File: config.mk
export PLATFORM = asap7
export DESIGN_NAME = hept_stage_sequencer_flat
export DESIGN_NICKNAME = d
export VERILOG_FILES = /design/src/rtl/hept_ctrl_pkg.sv /design/src/rtl/hept_stage_sequencer_if.sv /design/src/rtl/hept_stage_watchdog.sv /design/src/rtl/hept_stage_sequencer.sv /design/src/flat_wrapper.sv
export SDC_FILE = /design/constraint.sdc
export NUM_CORES = 1
export LEC_CHECK = 0
export BUFFER_PORTS_ARGS = -buffer_cell BUFx2_ASAP7_75t_R
export CAP_MARGIN = 20
export CORE_MARGIN = 2.5
export CORE_UTILIZATION = 63
export CORNER = TC
export DETAILED_ROUTE_END_ITERATION = 10
export PLACE_DENSITY = 0.95
export SLEW_MARGIN = 20
export SYNTH_ARGS = -nofsm -noshare
export SYNTH_HDL_FRONTEND = slang
export SYNTH_HIERARCHICAL = 1
export SYNTH_MINIMUM_KEEP_SIZE = 0
export SYNTH_SLANG_ARGS = --single-unit
File: constraint.sdc
# times in ps, capacitances in fF
create_clock -name ap_clk -period 1020 [get_ports ap_clk]
set_clock_uncertainty 20 [all_clocks]
set_input_delay 51 -clock ap_clk [delete_from_list [all_inputs] [get_ports ap_clk]]
set_output_delay 51 -clock ap_clk [all_outputs]
set_load 2 [all_outputs]
File: src/rtl/hept_ctrl_pkg.sv
// Shared definitions for the HEPT stage sequencer: state encoding, index
// width helper and default sizing.
package hept_ctrl_pkg;

    localparam int HEPT_NUM_STAGES = 3;
    localparam int HEPT_BATCH_SIZE = 4;

    typedef enum logic [2:0] {
        SEQ_IDLE  = 3'd0,
        SEQ_START = 3'd1,
        SEQ_WAIT  = 3'd2,
        SEQ_NEXT  = 3'd3,
        SEQ_DONE  = 3'd4
    } seq_state_e;

    // Index width for a counter over n items; never narrower than one bit.
    function automatic int idx_width(input int n);
        return (n <= 2) ? 1 : $clog2(n);
    endfunction

endpackage

File: src/rtl/hept_stage_sequencer_if.sv
// Control/status bundle between the sequencer, the kernel top (ap_ctrl_hs)
// and the sequenced stage sub-functions.
interface hept_stage_sequencer_if
    import hept_ctrl_pkg::*;
#(
    parameter int NUM_STAGES = HEPT_NUM_STAGES,
    parameter int BATCH_SIZE = HEPT_BATCH_SIZE,
    parameter int CNT_W      = 32
) ();

    logic                                 ap_start;
    logic                                 ap_done;
    logic                                 ap_ready;
    logic                                 ap_idle;
    logic [NUM_STAGES-1:0]                stage_start;
    logic [NUM_STAGES-1:0]                stage_ready;
    logic [NUM_STAGES-1:0]                stage_done;
    logic [idx_width(NUM_STAGES)-1:0]     stage_idx;
    logic [idx_width(BATCH_SIZE)-1:0]     batch_idx;
    logic                                 err_timeout;
    logic [CNT_W-1:0]                     cycle_count;

    // Sequencer side.
    modport slave (
        input  ap_start, stage_ready, stage_done,
        output ap_done, ap_ready, ap_idle, stage_start,
               stage_idx, batch_idx, err_timeout, cycle_count
    );

    // Kernel top plus stage side.
    modport master (
        output ap_start, stage_ready, stage_done,
        input  ap_done, ap_ready, ap_idle, stage_start,
               stage_idx, batch_idx, err_timeout, cycle_count
    );

endinterface

File: src/rtl/hept_stage_watchdog.sv
// Per-stage watchdog: counts enabled cycles and flags expiry on the cycle
// the count sits at TIMEOUT-1 while still enabled.
module hept_stage_watchdog #(
    parameter int TIMEOUT = 4096
) (
    input  logic ap_clk,
    input  logic ap_rst_n,
    input  logic clr,
    input  logic en,
    output logic expire
);

    localparam int              CW   = $clog2(TIMEOUT);
    localparam logic [CW-1:0]   LAST = CW'(TIMEOUT - 1);

    logic [CW-1:0] count_q;
    logic [CW-1:0] count_d;

    // Next count: clear wins over enable; parks at LAST so it cannot wrap.
    always_comb begin
        count_d = count_q;
        if (clr) begin
            count_d = '0;
        end else if (en && (count_q != LAST)) begin
            count_d = count_q + 1'b1;
        end
    end

    // Count register.
    always_ff @(posedge ap_clk or negedge ap_rst_n) begin
        if (!ap_rst_n) begin
            count_q <= '0;
        end else begin
            count_q <= count_d;
        end
    end

    assign expire = en && (count_q == LAST);

endmodule

File: src/rtl/hept_stage_sequencer.sv
// Sequences the HEPT kernel stages over a batch, one ap_ctrl_hs start per
// stage per item, with a per-stage watchdog and a run cycle counter.
//
// state | meaning
// IDLE  | waiting for ap_start, ap_idle high, counters hold last run
// START | stage_start[stage_idx] high until the stage returns ap_ready
// WAIT  | stage accepted start, waiting for its ap_done
// NEXT  | advance stage_idx / batch_idx (one cycle)
// DONE  | ap_done/ap_ready pulse (one cycle), then IDLE
module hept_stage_sequencer
    import hept_ctrl_pkg::*;
#(
    parameter int NUM_STAGES = HEPT_NUM_STAGES,
    parameter int BATCH_SIZE = HEPT_BATCH_SIZE,
    parameter int TIMEOUT    = 4096,
    parameter int CNT_W      = 32
) (
    input  logic                    ap_clk,
    input  logic                    ap_rst_n,
    hept_stage_sequencer_if.slave   bus
);

    localparam int SW = idx_width(NUM_STAGES);
    localparam int BW = idx_width(BATCH_SIZE);

    localparam logic [SW-1:0] LAST_STAGE = SW'(NUM_STAGES - 1);
    localparam logic [BW-1:0] LAST_BATCH = BW'(BATCH_SIZE - 1);

    localparam logic [2:0] ST_IDLE  = SEQ_IDLE;
    localparam logic [2:0] ST_START = SEQ_START;
    localparam logic [2:0] ST_WAIT  = SEQ_WAIT;
    localparam logic [2:0] ST_NEXT  = SEQ_NEXT;
    localparam logic [2:0] ST_DONE  = SEQ_DONE;

    logic [2:0]         state_q,     state_d;
    logic [SW-1:0]      stage_idx_q, stage_idx_d;
    logic [BW-1:0]      batch_idx_q, batch_idx_d;
    logic               err_q,       err_d;
    logic [CNT_W-1:0]   cyc_q,       cyc_d;

    logic               cur_ready;
    logic               cur_done;
    logic               wd_clr;
    logic               wd_en;
    logic               wd_expire;
    logic [NUM_STAGES-1:0] start_vec;

    // Only the handshake of the stage currently being sequenced matters.
    assign cur_ready = bus.stage_ready[stage_idx_q];
    assign cur_done  = bus.stage_done[stage_idx_q];

    assign wd_en  = (state_q == ST_START) || (state_q == ST_WAIT);
    assign wd_clr = (state_q == ST_IDLE) || (state_d == ST_NEXT);

    hept_stage_watchdog #(
        .TIMEOUT (TIMEOUT)
    ) u_watchdog (
        .ap_clk   (ap_clk),
        .ap_rst_n (ap_rst_n),
        .clr      (wd_clr),
        .en       (wd_en),
        .expire   (wd_expire)
    );

    // Sequencing FSM; a stage completion on the expiry cycle beats the abort,
    // and an abort leaves both indices frozen for debug.
    always_comb begin
        state_d     = state_q;
        stage_idx_d = stage_idx_q;
        batch_idx_d = batch_idx_q;
        err_d       = err_q;
        case (state_q)
            ST_IDLE: begin
                if (bus.ap_start) begin
                    state_d     = ST_START;
                    stage_idx_d = '0;
                    batch_idx_d = '0;
                    err_d       = 1'b0;
                end
            end
            ST_START: begin
                if (cur_ready && cur_done) begin
                    state_d = ST_NEXT;
                end else if (wd_expire) begin
                    state_d = ST_DONE;
                    err_d   = 1'b1;
                end else if (cur_ready) begin
                    state_d = ST_WAIT;
                end
            end
            ST_WAIT: begin
                if (cur_done) begin
                    state_d = ST_NEXT;
                end else if (wd_expire) begin
                    state_d = ST_DONE;
                    err_d   = 1'b1;
                end
            end
            ST_NEXT: begin
                if (stage_idx_q != LAST_STAGE) begin
                    stage_idx_d = stage_idx_q + 1'b1;
                    state_d     = ST_START;
                end else begin
                    stage_idx_d = '0;
                    if (batch_idx_q != LAST_BATCH) begin
                        batch_idx_d = batch_idx_q + 1'b1;
                        state_d     = ST_START;
                    end else begin
                        state_d = ST_DONE;
                    end
                end
            end
            ST_DONE: begin
                state_d = ST_IDLE;
            end
            default: begin
                state_d = ST_IDLE;
            end
        endcase
    end

    // Run cycle counter: cleared on an accepted start, saturating count of
    // every non-IDLE cycle, held through IDLE for readout.
    always_comb begin
        cyc_d = cyc_q;
        if (state_q == ST_IDLE) begin
            if (bus.ap_start) begin
                cyc_d = '0;
            end
        end else if (!(&cyc_q)) begin
            cyc_d = cyc_q + 1'b1;
        end
    end

    // One-hot start to the current stage, decoded from registered state.
    always_comb begin
        start_vec = '0;
        if (state_q == ST_START) begin
            start_vec[stage_idx_q] = 1'b1;
        end
    end

    // State, index, error and counter registers.
    always_ff @(posedge ap_clk or negedge ap_rst_n) begin
        if (!ap_rst_n) begin
            state_q     <= ST_IDLE;
            stage_idx_q <= '0;
            batch_idx_q <= '0;
            err_q       <= 1'b0;
            cyc_q       <= '0;
        end else begin
            state_q     <= state_d;
            stage_idx_q <= stage_idx_d;
            batch_idx_q <= batch_idx_d;
            err_q       <= err_d;
            cyc_q       <= cyc_d;
        end
    end

    assign bus.ap_idle     = (state_q == ST_IDLE);
    assign bus.ap_done     = (state_q == ST_DONE);
    assign bus.ap_ready    = (state_q == ST_DONE);
    assign bus.stage_start = start_vec;
    assign bus.stage_idx   = stage_idx_q;
    assign bus.batch_idx   = batch_idx_q;
    assign bus.err_timeout = err_q;
    assign bus.cycle_count = cyc_q;

endmodule

File: src/flat_wrapper.sv
// flat-port wrapper written by rule: the top's interface ports become plain ports
module hept_stage_sequencer_flat import hept_ctrl_pkg::*;
#(
    parameter int NUM_STAGES = HEPT_NUM_STAGES,
    parameter int BATCH_SIZE = HEPT_BATCH_SIZE,
    parameter int TIMEOUT    = 4096,
    parameter int CNT_W      = 32
)
  (ap_clk, ap_rst_n, bus_ap_start, bus_stage_ready, bus_stage_done, bus_ap_done, bus_ap_ready, bus_ap_idle, bus_stage_start, bus_stage_idx, bus_batch_idx, bus_err_timeout, bus_cycle_count);
  hept_stage_sequencer_if #(.NUM_STAGES(NUM_STAGES), .BATCH_SIZE(BATCH_SIZE), .CNT_W(CNT_W)) bus_i ();
  input  logic ap_clk;
  input  logic ap_rst_n;
  input wire logic [$bits(bus_i.ap_start)-1:0] bus_ap_start;
  input wire logic [$bits(bus_i.stage_ready)-1:0] bus_stage_ready;
  input wire logic [$bits(bus_i.stage_done)-1:0] bus_stage_done;
  output wire logic [$bits(bus_i.ap_done)-1:0] bus_ap_done;
  output wire logic [$bits(bus_i.ap_ready)-1:0] bus_ap_ready;
  output wire logic [$bits(bus_i.ap_idle)-1:0] bus_ap_idle;
  output wire logic [$bits(bus_i.stage_start)-1:0] bus_stage_start;
  output wire logic [$bits(bus_i.stage_idx)-1:0] bus_stage_idx;
  output wire logic [$bits(bus_i.batch_idx)-1:0] bus_batch_idx;
  output wire logic [$bits(bus_i.err_timeout)-1:0] bus_err_timeout;
  output wire logic [$bits(bus_i.cycle_count)-1:0] bus_cycle_count;
  assign bus_i.ap_start = bus_ap_start;
  assign bus_i.stage_ready = bus_stage_ready;
  assign bus_i.stage_done = bus_stage_done;
  assign bus_ap_done = bus_i.ap_done;
  assign bus_ap_ready = bus_i.ap_ready;
  assign bus_ap_idle = bus_i.ap_idle;
  assign bus_stage_start = bus_i.stage_start;
  assign bus_stage_idx = bus_i.stage_idx;
  assign bus_batch_idx = bus_i.batch_idx;
  assign bus_err_timeout = bus_i.err_timeout;
  assign bus_cycle_count = bus_i.cycle_count;
  hept_stage_sequencer #(.NUM_STAGES(NUM_STAGES), .BATCH_SIZE(BATCH_SIZE), .TIMEOUT(TIMEOUT), .CNT_W(CNT_W)) u_core (.ap_clk(ap_clk), .ap_rst_n(ap_rst_n), .bus(bus_i));
endmodule
==> results of run 1 <==
[metal layers]
metal,GRT usage,wire (um),vias up
M1,-,-,1419
M2,0.1329,331,2072
M3,0.1444,566,344
M4,0.02887,140,44
M5,0.01092,25,2
M6,0,1,0
M7,0,0,-
[state kept, by name, indices dropped and copies added, names as in the netlist]
signal and count:
u_core/bus.batch_idx 2, u_core/u_watchdog/count_q 12, u_core/bus.stage_idx 2, u_core/bus.err_timeout 1, u_core/state_q 3, u_core/bus.cycle_count 32
[stage by stage]
step / instances / cell area [um2] / total power, mW / setup WS [ps]
6_report: 524 / 55.72 / 0.1898 / 566.7
3_5_place_dp: 511 / 54.18 / 0.1609 / 582.2
4_1_cts: 519 / 54.86 / 0.1877 / 575.2
5_1_grt: 524 / 55.72 / 0.1975 / 556.6
3_3_place_gp: 511 / 54.18 / 0.1589 / 591.8
2_1_floorplan: 415 / 50.11 / 0.1484 / 660.4
[Yosys cell counts (all sizes together)]
cell type,count,area share
INV,53,0.048
DFFASRHQN,52,0.41
OR4,32,0.070
OA21,28,0.060
AO21,25,0.046
OR3,24,0.044
NOR2,22,0.040
AOI21,19,0.046
BUF,17,0.030
OAI21,17,0.041
AND2,12,0.022
AND3,11,0.020
OR2,11,0.021
NAND2,9,0.018
AND4,7,0.015
OR5,7,0.017
AOI22,4,0.012
NOR3,4,0.013
OA211,4,0.0097
AND5,2,0.0049
AO32,2,0.0049
TIEHI,2,0.0018
AOI211,1,0.0037
[critical path: stages, from the launching register on]
cell	delay, ps
DFFASRHQNx1	102
INVx1	24
OR2x2	64
INVx1	69
OR2x2	48
INVx1	36
AND5x1	49
AO21x1	18
[layout make-up]
type	instances	area [um2]	share of cell area
clock buffer	8	0.6853	0.01230
sequential	52	19.71	0.3537
timing repair buffer	56	4.578	0.08216
inverter	53	2.318	0.04160
multi-input combinational	241	24.35	0.4369
tap	62	1.808	0.03244
tie	52	2.274	0.04082
[cell families (layout without fill, tap and decap cells)]
group / count (synthesis) / count (layout)
simple gates: 141 / 141
compound gates: 100 / 100
buf+inv: 70 / 117
flops: 52 / 52
other cells: 2 / 52
[path summary, 6_finish.rpt]
kind / start / end / cells past startpoint
hold reg to reg: u_core/u_watchdog/count_q[0]$_DFFE_PN0P_ / u_core/u_watchdog/count_q[0]$_DFFE_PN0P_ / 1
hold / removal: bus_ap_start / u_core/bus.cycle_count[31]$_DFFE_PN0P_ / 3
setup reg to reg: u_core/state_q[2]$_DFF_PN0_ / u_core/u_watchdog/count_q[6]$_DFFE_PN0P_ / 7
min in group asynchronous: ap_rst_n / u_core/bus.cycle_count[6]$_DFFE_PN0P_ / 4
max in group asynchronous: ap_rst_n / u_core/bus.cycle_count[30]$_DFFE_PN0P_ / 5
setup / recovery: u_core/state_q[2]$_DFF_PN0_ / u_core/u_watchdog/count_q[6]$_DFFE_PN0P_ / 7
[power by group]
group	internal [mW]	switching (mW)	total, mW
Clock	0.0102	0.0181	0.0283
Sequential	0.0460	0.00950	0.0555
Combinational	0.0413	0.0647	0.106
Total	0.0975	0.0923	0.190
[repair_timing]
action | 4_1_cts | 5_1_grt
setup buffers | 0 | 0
hold buffers | 0 | 3
hold endpoints to repair | 0 | 27
setup endpoints to repair | 0 | 0
==> results.txt, run 1 <==
----------------------------------------------------
[Clock tree]
  Clock root buffer ... BUFx2
  # H-tree levels ... 2
  Clock insertion delay at the later pin of the skew report ... 58 ps
  Clk slew on worst S/H paths ... 44 ps
  Maximum root-to-sink buffer count ... 2
  Number of gates resized after CTS ... 0
  TritonCTS clock tree ... built
  Total clock sinks ... 52
  Number of clock buffers inserted by TritonCTS ... 5

[Routing]
  Via density per instance ... 7.406
  Number of detailed-route iterations in the first pass ... 4
  Routed Antenna Nets ... 0
  Iteration-0 DRC count of the detailed router ... 124
  Average detailed-routed wire length per instance ... 2.031 um
  Vias ... 3881
  Sum of routed wire length over all layers ... 1.064 mm
  DRC ... 0

[Yosys]
  Number of cells produced by synthesis ... 365
  Proportion of synthesized chip area in sequential cells ... 0.4113
  Adder and majority gate portion of the synthesized area ... 0
  Post-Syn Area ... 47.92 um2
  Simple-gate portion of the synthesized area ... 0.2848
  Synth cell types ... 29
  Complex-gate fraction of the synthesized area ... 0.2233
  Number of flip-flops and latches in the synthesized netlist ... 52
  Yosys warnings ... 34
  XOR/XNOR share of the synthesized area ... 0
  Per-instance average area after synthesis ... 0.1313 um2
  Combinational family with the most area after synthesis ... simple AND/OR/NAND/NOR gates

[STA]
  RSZ-0062 raised after global routing ... no
  Final number of setup-violating endpoints ... 0
  Final critical-path share of the clock period ... 0.4444
  Highest Clock Rate ... 2206 MHz
  Tightest Pin Transition ... 215.4 ps
  Minimum hold slack ... 7.401 ps
  Post-layout min period ... 453.3 ps
  Number of hold violations in the final report ... 0
  Max Transition Viols Final ... 0
  Relative slew slack ... 0.3267
  Total Neg Setup Slack ... 0 ps

[Floorplan]
  Starting Density ... 0.6627
  Height of the die ... 13.72 um
  Horizontal die dimension ... 13.72 um
  Std-Cell Core Area ... 72.32 um2
  Number of ports placed on the die boundary ... 52
  Row cnt ... 31
  Die footprint ... 188.3 um2

[Power and ir drop]
  Pwr Density ... 3406 nW/um2
  Leakage ... 41.31 nW
  Worst vdd rail ir drop ... 1.299 mV

[GRT]
  Global-route wire length before repair ... 1.703 mm
  Pin count of the biggest net entering global routing ... 53
  Global routing usage summed across all routing layers ... 0.06593
  Number of global-route vias before repair ... 3425
  Remaining global-route overflow ... 0

[Final layout]
  Fraction of final layout cells sized beyond drive strength 1 ... 0.2749
  Most common library cell in the layout ignoring fill and taps ... BUFx2
  Final-layout fill cell count ... 365
  Area growth from synthesis to layout ... 16.28%
  N_diodes ... 0
  Highest-count cells in the layout ignoring fill and taps ... BUFx2 (61), INVx1 (53), DFFASRHQNx1 (52), TIEHIx1 (52), OA21x2 (28)
  Final core utilization ... 0.7706
  Net count reported at finish ... 470

[Place]
  Count of input and output buffers ... 51
  HPWL Detailed ... 817.8 um
  Placer's final routability congestion estimate ... 0.5882

[Worst setup path]
  Crit path DAT ... 475 ps
  Required time at the endpoint of the critical path ... 1041 ps
  Start-to-end type of the worst setup path ... reg2reg
  Crit path max fanout ... 21
  Internal reg-to-reg setup slack ... 567 ps
  Critical Path Start Type ... flip-flop
  Crit path capture type ... flip-flop

[Run]
  Max capacitance violation total ... 0

[Min path]
  Path type of the worst min-delay path ... in2reg

[Outcome]
  Status ... finished clean

----------------------------------------------------
Power figures use the tool's default switching activity.
==> inputs of run 2 (changes only) <==
ABC_AREA = 1   (was not set)
CORE_UTILIZATION = 54   (was 63)
PLACE_DENSITY = 0.86   (was 0.95)
clock period = 400 ps   (was 1020 ps; I/O delays follow)
==> results.txt, run 2 <==
----------------------------------------------------
[Outcome]
  Status ... finished clean

[Final layout]
  Fraction of final layout cells sized beyond drive strength 1 ... 0.2026
  Area growth from synthesis to layout ... 15.53%
  Highest-count cells in the layout ignoring fill and taps ... NAND2x1 (102), NOR2x1 (81), INVx1 (71)
  Max reg flops ... 32
  N_diodes ... 0
  Most common library cell in the layout ignoring fill and taps ... NAND2x1
  Net count reported at finish ... 635
  Area used by sequential logic in the layout ... 19.71 um2
  Final-layout fill cell count ... 582
  Area occupied by multi-input gates ... 38.61 um2

[GRT]
  Pin count of the biggest net entering global routing ... 53
  Global-route wire length before repair ... 2.086 mm
  Number of global-route vias before repair ... 4328
  Global routing usage summed across all routing layers ... 0.06265
  Remaining global-route overflow ... 0

[Worst setup path]
  Required time at the endpoint of the critical path ... 422 ps
  Buf+Inv Stages, Crit Path ... 3
  End point of the critical path ... u_core/u_watchdog/count_q[1]$_DFFE_PN0P_
  FF-to-FF End ... u_core/u_watchdog/count_q[1]$_DFFE_PN0P_
  Cell seen most often among critical-path stages ... OAI21x1
  Slowest stage cell, crit path ... DFFASRHQNx1
  Critical path cell sequence ... BUFx3, NAND2x1, NOR2x1, INVx1, OAI21x1, NAND2x1, NOR2x1, OR3x1, INVx3, AND3x1, OAI21x1, OAI21x1
  Critical path launch point ... u_core/bus.stage_idx[0]$_DFFE_PN0P_
  Start of the worst register-to-register path ... u_core/bus.stage_idx[0]$_DFFE_PN0P_
  Largest stage delay on the critical path ... 79 ps
  Crit path max fanout ... 7
  Critical Path Start Type ... flip-flop
  Crit path capture type ... flip-flop
  Length in cells of the worst reg-to-reg path ... 12
  Start-to-end type of the worst setup path ... reg2reg
  Crit path DAT ... 406 ps
  Number of gates on the worst path with buffers counted ... 12
  Internal reg-to-reg setup slack ... 16 ps
  Top cell family by delay on the critical path ... simple AND/OR/NAND/NOR gates

[STA]
  Post-layout min period ... 383.8 ps
  Relative slew slack ... 0.6226
  Number of hold violations in the final report ... 0
  Tightest Pin Transition ... 120.8 ps
  Final critical-path share of the clock period ... 0.9594
  Final number of setup-violating endpoints ... 0
  Total Neg Setup Slack ... 0 ps
  RSZ-0062 raised after global routing ... no
  Highest Clock Rate ... 2606 MHz
  Max Transition Viols Final ... 0

[Yosys]
  Synth cell types ... 30
  Per-instance average area after synthesis ... 0.1243 um2
  Number of cells produced by synthesis ... 511
  Post-synthesis async set-or-reset flop share ... 1.000
  Cell types with the highest counts after synthesis ... NAND2x1 (102), NOR2x1 (81), INVx1 (72), DFFASRHQNx1 (52), OAI21x1 (45)
  Number of flip-flops and latches in the synthesized netlist ... 52
  Post-Syn Area ... 63.54 um2
  Proportion of synthesized chip area in sequential cells ... 0.3102
  Top-area cell type share of the netlist area ... 0.3102
  Yosys warnings ... 34
  Most frequent cell after synthesis ... NAND2x1
  Most area-consuming cells after synthesis ... DFFASRHQNx1 (31%), NAND2x1 (14%), NOR2x1 (11%)
  Largest area contributor in the netlist ... DFFASRHQNx1
  Synth Flop Type ... DFFASRHQNx1

[Routing]
  DRC ... 0
  Average detailed-routed wire length per instance ... 1.855 um
  Routed Antenna Nets ... 0
  Sum of routed wire length over all layers ... 1.308 mm
  Number of detailed-route iterations in the first pass ... 4
  Vias ... 4531
  Iteration-0 DRC count of the detailed router ... 73
  Via density per instance ... 6.427

[Floorplan]
  Horizontal die dimension ... 15.85 um
  Height of the die ... 15.85 um
  Row cnt ... 39
  Number of ports placed on the die boundary ... 52
  Starting Density ... 0.5587
  Die footprint ... 251.1 um2
  Std-Cell Core Area ... 113.7 um2

[Power and ir drop]
  Pwr Density ... 4098 nW/um2
  Leakage ... 69.72 nW
  Worst vdd rail ir drop ... 1.917 mV
  Total power consumption of the routed design ... 300.8 uW

[Run]
  Max capacitance violation total ... 0

[Clock tree]
  Number of clock buffers inserted by TritonCTS ... 5
  Clock root buffer ... BUFx4
  TritonCTS clock tree ... built
  Clock insertion delay at the later pin of the skew report ... 60 ps
  Total clock sinks ... 52
  Clk slew on worst S/H paths ... 30 ps
  Maximum root-to-sink buffer count ... 2
  # H-tree levels ... 2

[Min path]
  Path type of the worst min-delay path ... in2async

[Place]
  Placer's final routability congestion estimate ... 0.5374
  Count of input and output buffers ... 51
  HPWL Detailed ... 1.038 mm

----------------------------------------------------
## run 2: cell count changes after synthesis, moves of 7 or more
cell,delta
INVx1,+19
OA21x2,-21
AO21x1,-15
OR3x1,-14
NAND3x1,+40
NAND2x1,+94
NOR2x1,+59
OAI21x1,+28
OR2x2,-7
OR4x1,-25
## run 2: stage by stage
step | cell area, um2 | setup WS, ps | instances | util | hold WS, ps
4_1_cts | 72.35 | 5.842 | 697 | 0.6362 | 3.544
2_1_floorplan | 65.77 | 7.546 | 561 | - | -21.16
6_report | 73.41 | 16.25 | 705 | 0.6455 | 5.323
3_5_place_dp | 71.18 | 6.729 | 685 | 0.6259 | 44.97
5_1_grt | 73.41 | 2.936 | 705 | 0.6455 | 6.429
3_3_place_gp | 71.18 | 15.38 | 685 | 0.6259 | 43.43
## run 2: worst min path at each step
stage	slack, ps	end	depth (start not counted)	startpoint
finish	5	u_core/bus.cycle_count[28]$_DFFE_PN0P_	5	ap_rst_n
detailed placement	45	u_core/bus.batch_idx[1]$_DFFE_PN0P_	1	u_core/bus.batch_idx[1]$_DFFE_PN0P_
global placement	43	u_core/bus.batch_idx[1]$_DFFE_PN0P_	1	u_core/bus.batch_idx[1]$_DFFE_PN0P_
floorplan	-21	u_core/bus.batch_idx[0]$_DFFE_PN0P_	0	ap_rst_n
global route	6	u_core/bus.cycle_count[28]$_DFFE_PN0P_	5	ap_rst_n
CTS	4	u_core/bus.cycle_count[30]$_DFFE_PN0P_	2	ap_rst_n
## run 2: kinds of logic (layout without fill, tap and decap cells)
group | after synthesis | in the layout | synth area share
buf+inv | 93 | 159 | 0.08077
compound gates | 84 | 84 | 0.1526
simple gates | 276 | 276 | 0.4447
other cells | 2 | 52 | 0.001377
xor+xnor | 4 | 4 | 0.01033
flops | 52 | 52 | 0.3102
## run 2: area by class of cell
| cell class | count | area share |
|---|---|---|
| clock inverters | 2 | 0.002185 |
| repair buffers | 75 | 0.08500 |
| well taps | 78 | 0.03098 |
| inverters | 76 | 0.04667 |
| multi-input cells | 364 | 0.5259 |
| flip-flops and latches | 52 | 0.2685 |
| tie cells | 52 | 0.03098 |
| clock buffers | 6 | 0.009732 |
## run 2: timing repair
action | CTS | global route
hold buffers | 4 | 3
gates resized for setup | 0 | 0
setup endpoints to repair | 0 | 2
setup buffers | 0 | 3
endpoints found under the hold margin | 55 | 52
## run 2: worst reg2reg max path: cells and delay by family (launching register included)
kind	cells	stage delay, ps
AND/OR/NAND/NOR	6	148
flip-flops	1	79
buffers and inverters	3	77
AO/OA/AOI/OAI	3	42
## run 2: per-layer routing
metal | global-route usage | wire length [um] | vias up
M7 | 0 | 0 | -
M6 | 0 | 0 | 0
M5 | 0.006749 | 16 | 0
M4 | 0.02479 | 125 | 34
M3 | 0.1451 | 716 | 228
M2 | 0.1231 | 448 | 2498
M1 | - | - | 1771
## run 2: where the power goes
part / internal [mW] / switching (mW) / leakage, nW / total, mW
sequential: 0.140 / 0.0144 / 10.1 / 0.155
clock: 0.0356 / 0.0526 / 1.08 / 0.0882
combinational: 0.0230 / 0.0346 / 58.5 / 0.0578
total: 0.199 / 0.102 / 69.7 / 0.301
==> inputs of run 3 (changes only) <==
clock period = 325 ps   (was 400 ps; I/O delays follow)
==> results.txt, run 3 (synthesis gave the netlist of run 2 again) <==
----------------------------------------------------
[Outcome]
  Status ... complete, but fails checks
  Failing checks ... setup timing

[STA]
  Highest Clock Rate ... 2928 MHz
  Final number of setup-violating endpoints ... 12
  Number of hold violations in the final report ... 0
  RSZ-0062 raised after global routing ... yes
  Post-layout min period ... 341.5 ps
  Max Transition Viols Final ... 0
  Tightest Pin Transition ... 174.9 ps
  Relative slew slack ... 0.4534
  Minimum setup slack in the final design ... -16.49 ps
  Final critical-path share of the clock period ... 1.051

[Final layout]
  Final core utilization ... 0.6872
  N_diodes ... 0
  Max reg flops ... 32
  Area growth from synthesis to layout ... 22.99%
  Final-layout fill cell count ... 586
  Fraction of final layout cells sized beyond drive strength 1 ... 0.2794
  Net count reported at finish ... 688
  Most common library cell in the layout ignoring fill and taps ... NAND2x1
  Highest-count cells in the layout ignoring fill and taps ... NAND2x1 (99), NOR2x1 (81), INVx1 (66)

[Clock tree]
  Maximum root-to-sink buffer count ... 2
  Number of clock buffers inserted by TritonCTS ... 5
  TritonCTS clock tree ... built
  Total clock sinks ... 52
  Clk slew on worst S/H paths ... 30 ps
  Clock insertion delay at the later pin of the skew report ... 61 ps
  Clock root buffer ... BUFx4
  # H-tree levels ... 2

[Floorplan]
  Height of the die ... 15.85 um
  Horizontal die dimension ... 15.85 um
  Row cnt ... 39
  Number of ports placed on the die boundary ... 52
  Starting Density ... 0.5587
  Die footprint ... 251.1 um2
  Std-Cell Core Area ... 113.7 um2

[Routing]
  DRC ... 0
  Average detailed-routed wire length per instance ... 1.856 um
  Vias ... 4810
  Sum of routed wire length over all layers ... 1.407 mm
  Number of detailed-route iterations in the first pass ... 6
  Routed Antenna Nets ... 0
  Iteration-0 DRC count of the detailed router ... 100
  Via density per instance ... 6.346

[Worst setup path]
  Internal reg-to-reg setup slack ... -16 ps
  Critical Path Start Type ... flip-flop
  Required time at the endpoint of the critical path ... 349 ps
  Crit path max fanout ... 8
  Start-to-end type of the worst setup path ... reg2reg
  Start of the worst register-to-register path ... u_core/bus.stage_idx[0]$_DFFE_PN0P_
  Crit path DAT ... 366 ps
  Critical path launch point ... u_core/bus.stage_idx[0]$_DFFE_PN0P_
  Crit path capture type ... flip-flop

[GRT]
  Number of global-route vias before repair ... 4698
  Pin count of the biggest net entering global routing ... 38
  Global routing usage summed across all routing layers ... 0.06851
  Global-route wire length before repair ... 2.267 mm
  Remaining global-route overflow ... 0

[Power and ir drop]
  Worst vdd rail ir drop ... 2.626 mV
  Total power consumption of the routed design ... 366.8 uW
  Leakage ... 80.62 nW
  Pwr Density ... 4694 nW/um2

[Min path]
  Hold_sp ... bus_stage_ready[1]
  Path type of the worst min-delay path ... in2reg

[Run]
  Max capacitance violation total ... 0

[Place]
  Placement-stage worst setup slack ... -29.57 ps
  Placer's final routability congestion estimate ... 0.5459
  HPWL Detailed ... 1.168 mm
  Count of input and output buffers ... 51

----------------------------------------------------
-- run 3: changes by cell type in the layout (fill, tap and decap cells not counted), moves of 3 or more --
cell and delta:
INVx1 -5, NAND2x2 +3, BUFx6f +3, INVx2 +4, BUFx2 +3, BUFx3 +49
NAND2x1 -3
-- run 3: layout make-up --
type	count	area, um2	area share
Clock inverter	2	0.1895	0.002425
Timing Repair Buffer	128	10.64	0.1362
Tie cell	52	2.274	0.02910
Sequential cell	52	19.71	0.2522
Inverter	76	3.558	0.04552
Clock buffer	6	0.5832	0.007463
Multi-Input combinational cell	364	38.91	0.4979
Tap cell	78	2.274	0.02910
-- run 3: where the power goes --
part	internal [mW]	switching (mW)	total [mW]
logic	0.0310	0.0478	0.0789
registers	0.173	0.0139	0.187
clock network	0.0347	0.0665	0.101
total	0.239	0.128	0.367
-- run 3: worst max-delay path, stage by stage (launching register included) --
cell and delay [ps]:
DFFASRHQNx1 66, BUFx6f 27, NAND2x2 11, NOR2x1 13
INVx1 16, OAI21x1 15, NAND2x1 19, NOR2x1 16
OR3x2 52, BUFx6f 27, AOI21x1 14, NAND3x1 13
NAND2x1 13
-- run 3: final timing paths --
check                                                            endpoint  depth (start not counted)
worst max-delay path            u_core/u_watchdog/count_q[10]$_DFFE_PN0P_                         12
worst min-delay path                          u_core/state_q[0]$_DFF_PN0_                          6
worst min register to register        u_core/bus.batch_idx[1]$_DFFE_PN0P_                          1
max in group asynchronous          u_core/bus.cycle_count[10]$_DFFE_PN0P_                          5
min in group asynchronous          u_core/bus.cycle_count[26]$_DFFE_PN0P_                          4
worst max register to register  u_core/u_watchdog/count_q[10]$_DFFE_PN0P_                         12
-- run 3: repair_timing --
action	in CTS	in global routing
gates cloned	0	0
hold endpoints to repair	58	0
endpoints found under the setup margin	11	20
setup buffers	2	2
hold buffers	9	0
pin swaps	4	4
resized for setup	3	1
-- run 3: stage by stage --
step / setup TNS [ps] / std cells / hold WS (ps) / cell area [um2]
after global placement: -134.5 / 737 / 42.08 / 76.25
after floorplan: -75.45 / 561 / -24.91 / 66.25
after CTS: -116.4 / 756 / 0.6149 / 77.94
after detailed placement: -226.9 / 737 / 43.86 / 76.25
final: -134.0 / 758 / 9.582 / 78.15
after global routing: -244.4 / 758 / 11.07 / 78.15
-- run 3: per-layer routing --
metal | track usage | wire length (um) | vias to the layer above
M7 | 0 | 0 | -
M3 | 0.1630 | 794 | 241
M2 | 0.1312 | 467 | 2669
M4 | 0.02447 | 131 | 23
M1 | - | - | 1877
M6 | 0 | 0 | 0
M5 | 0.008195 | 14 | 0
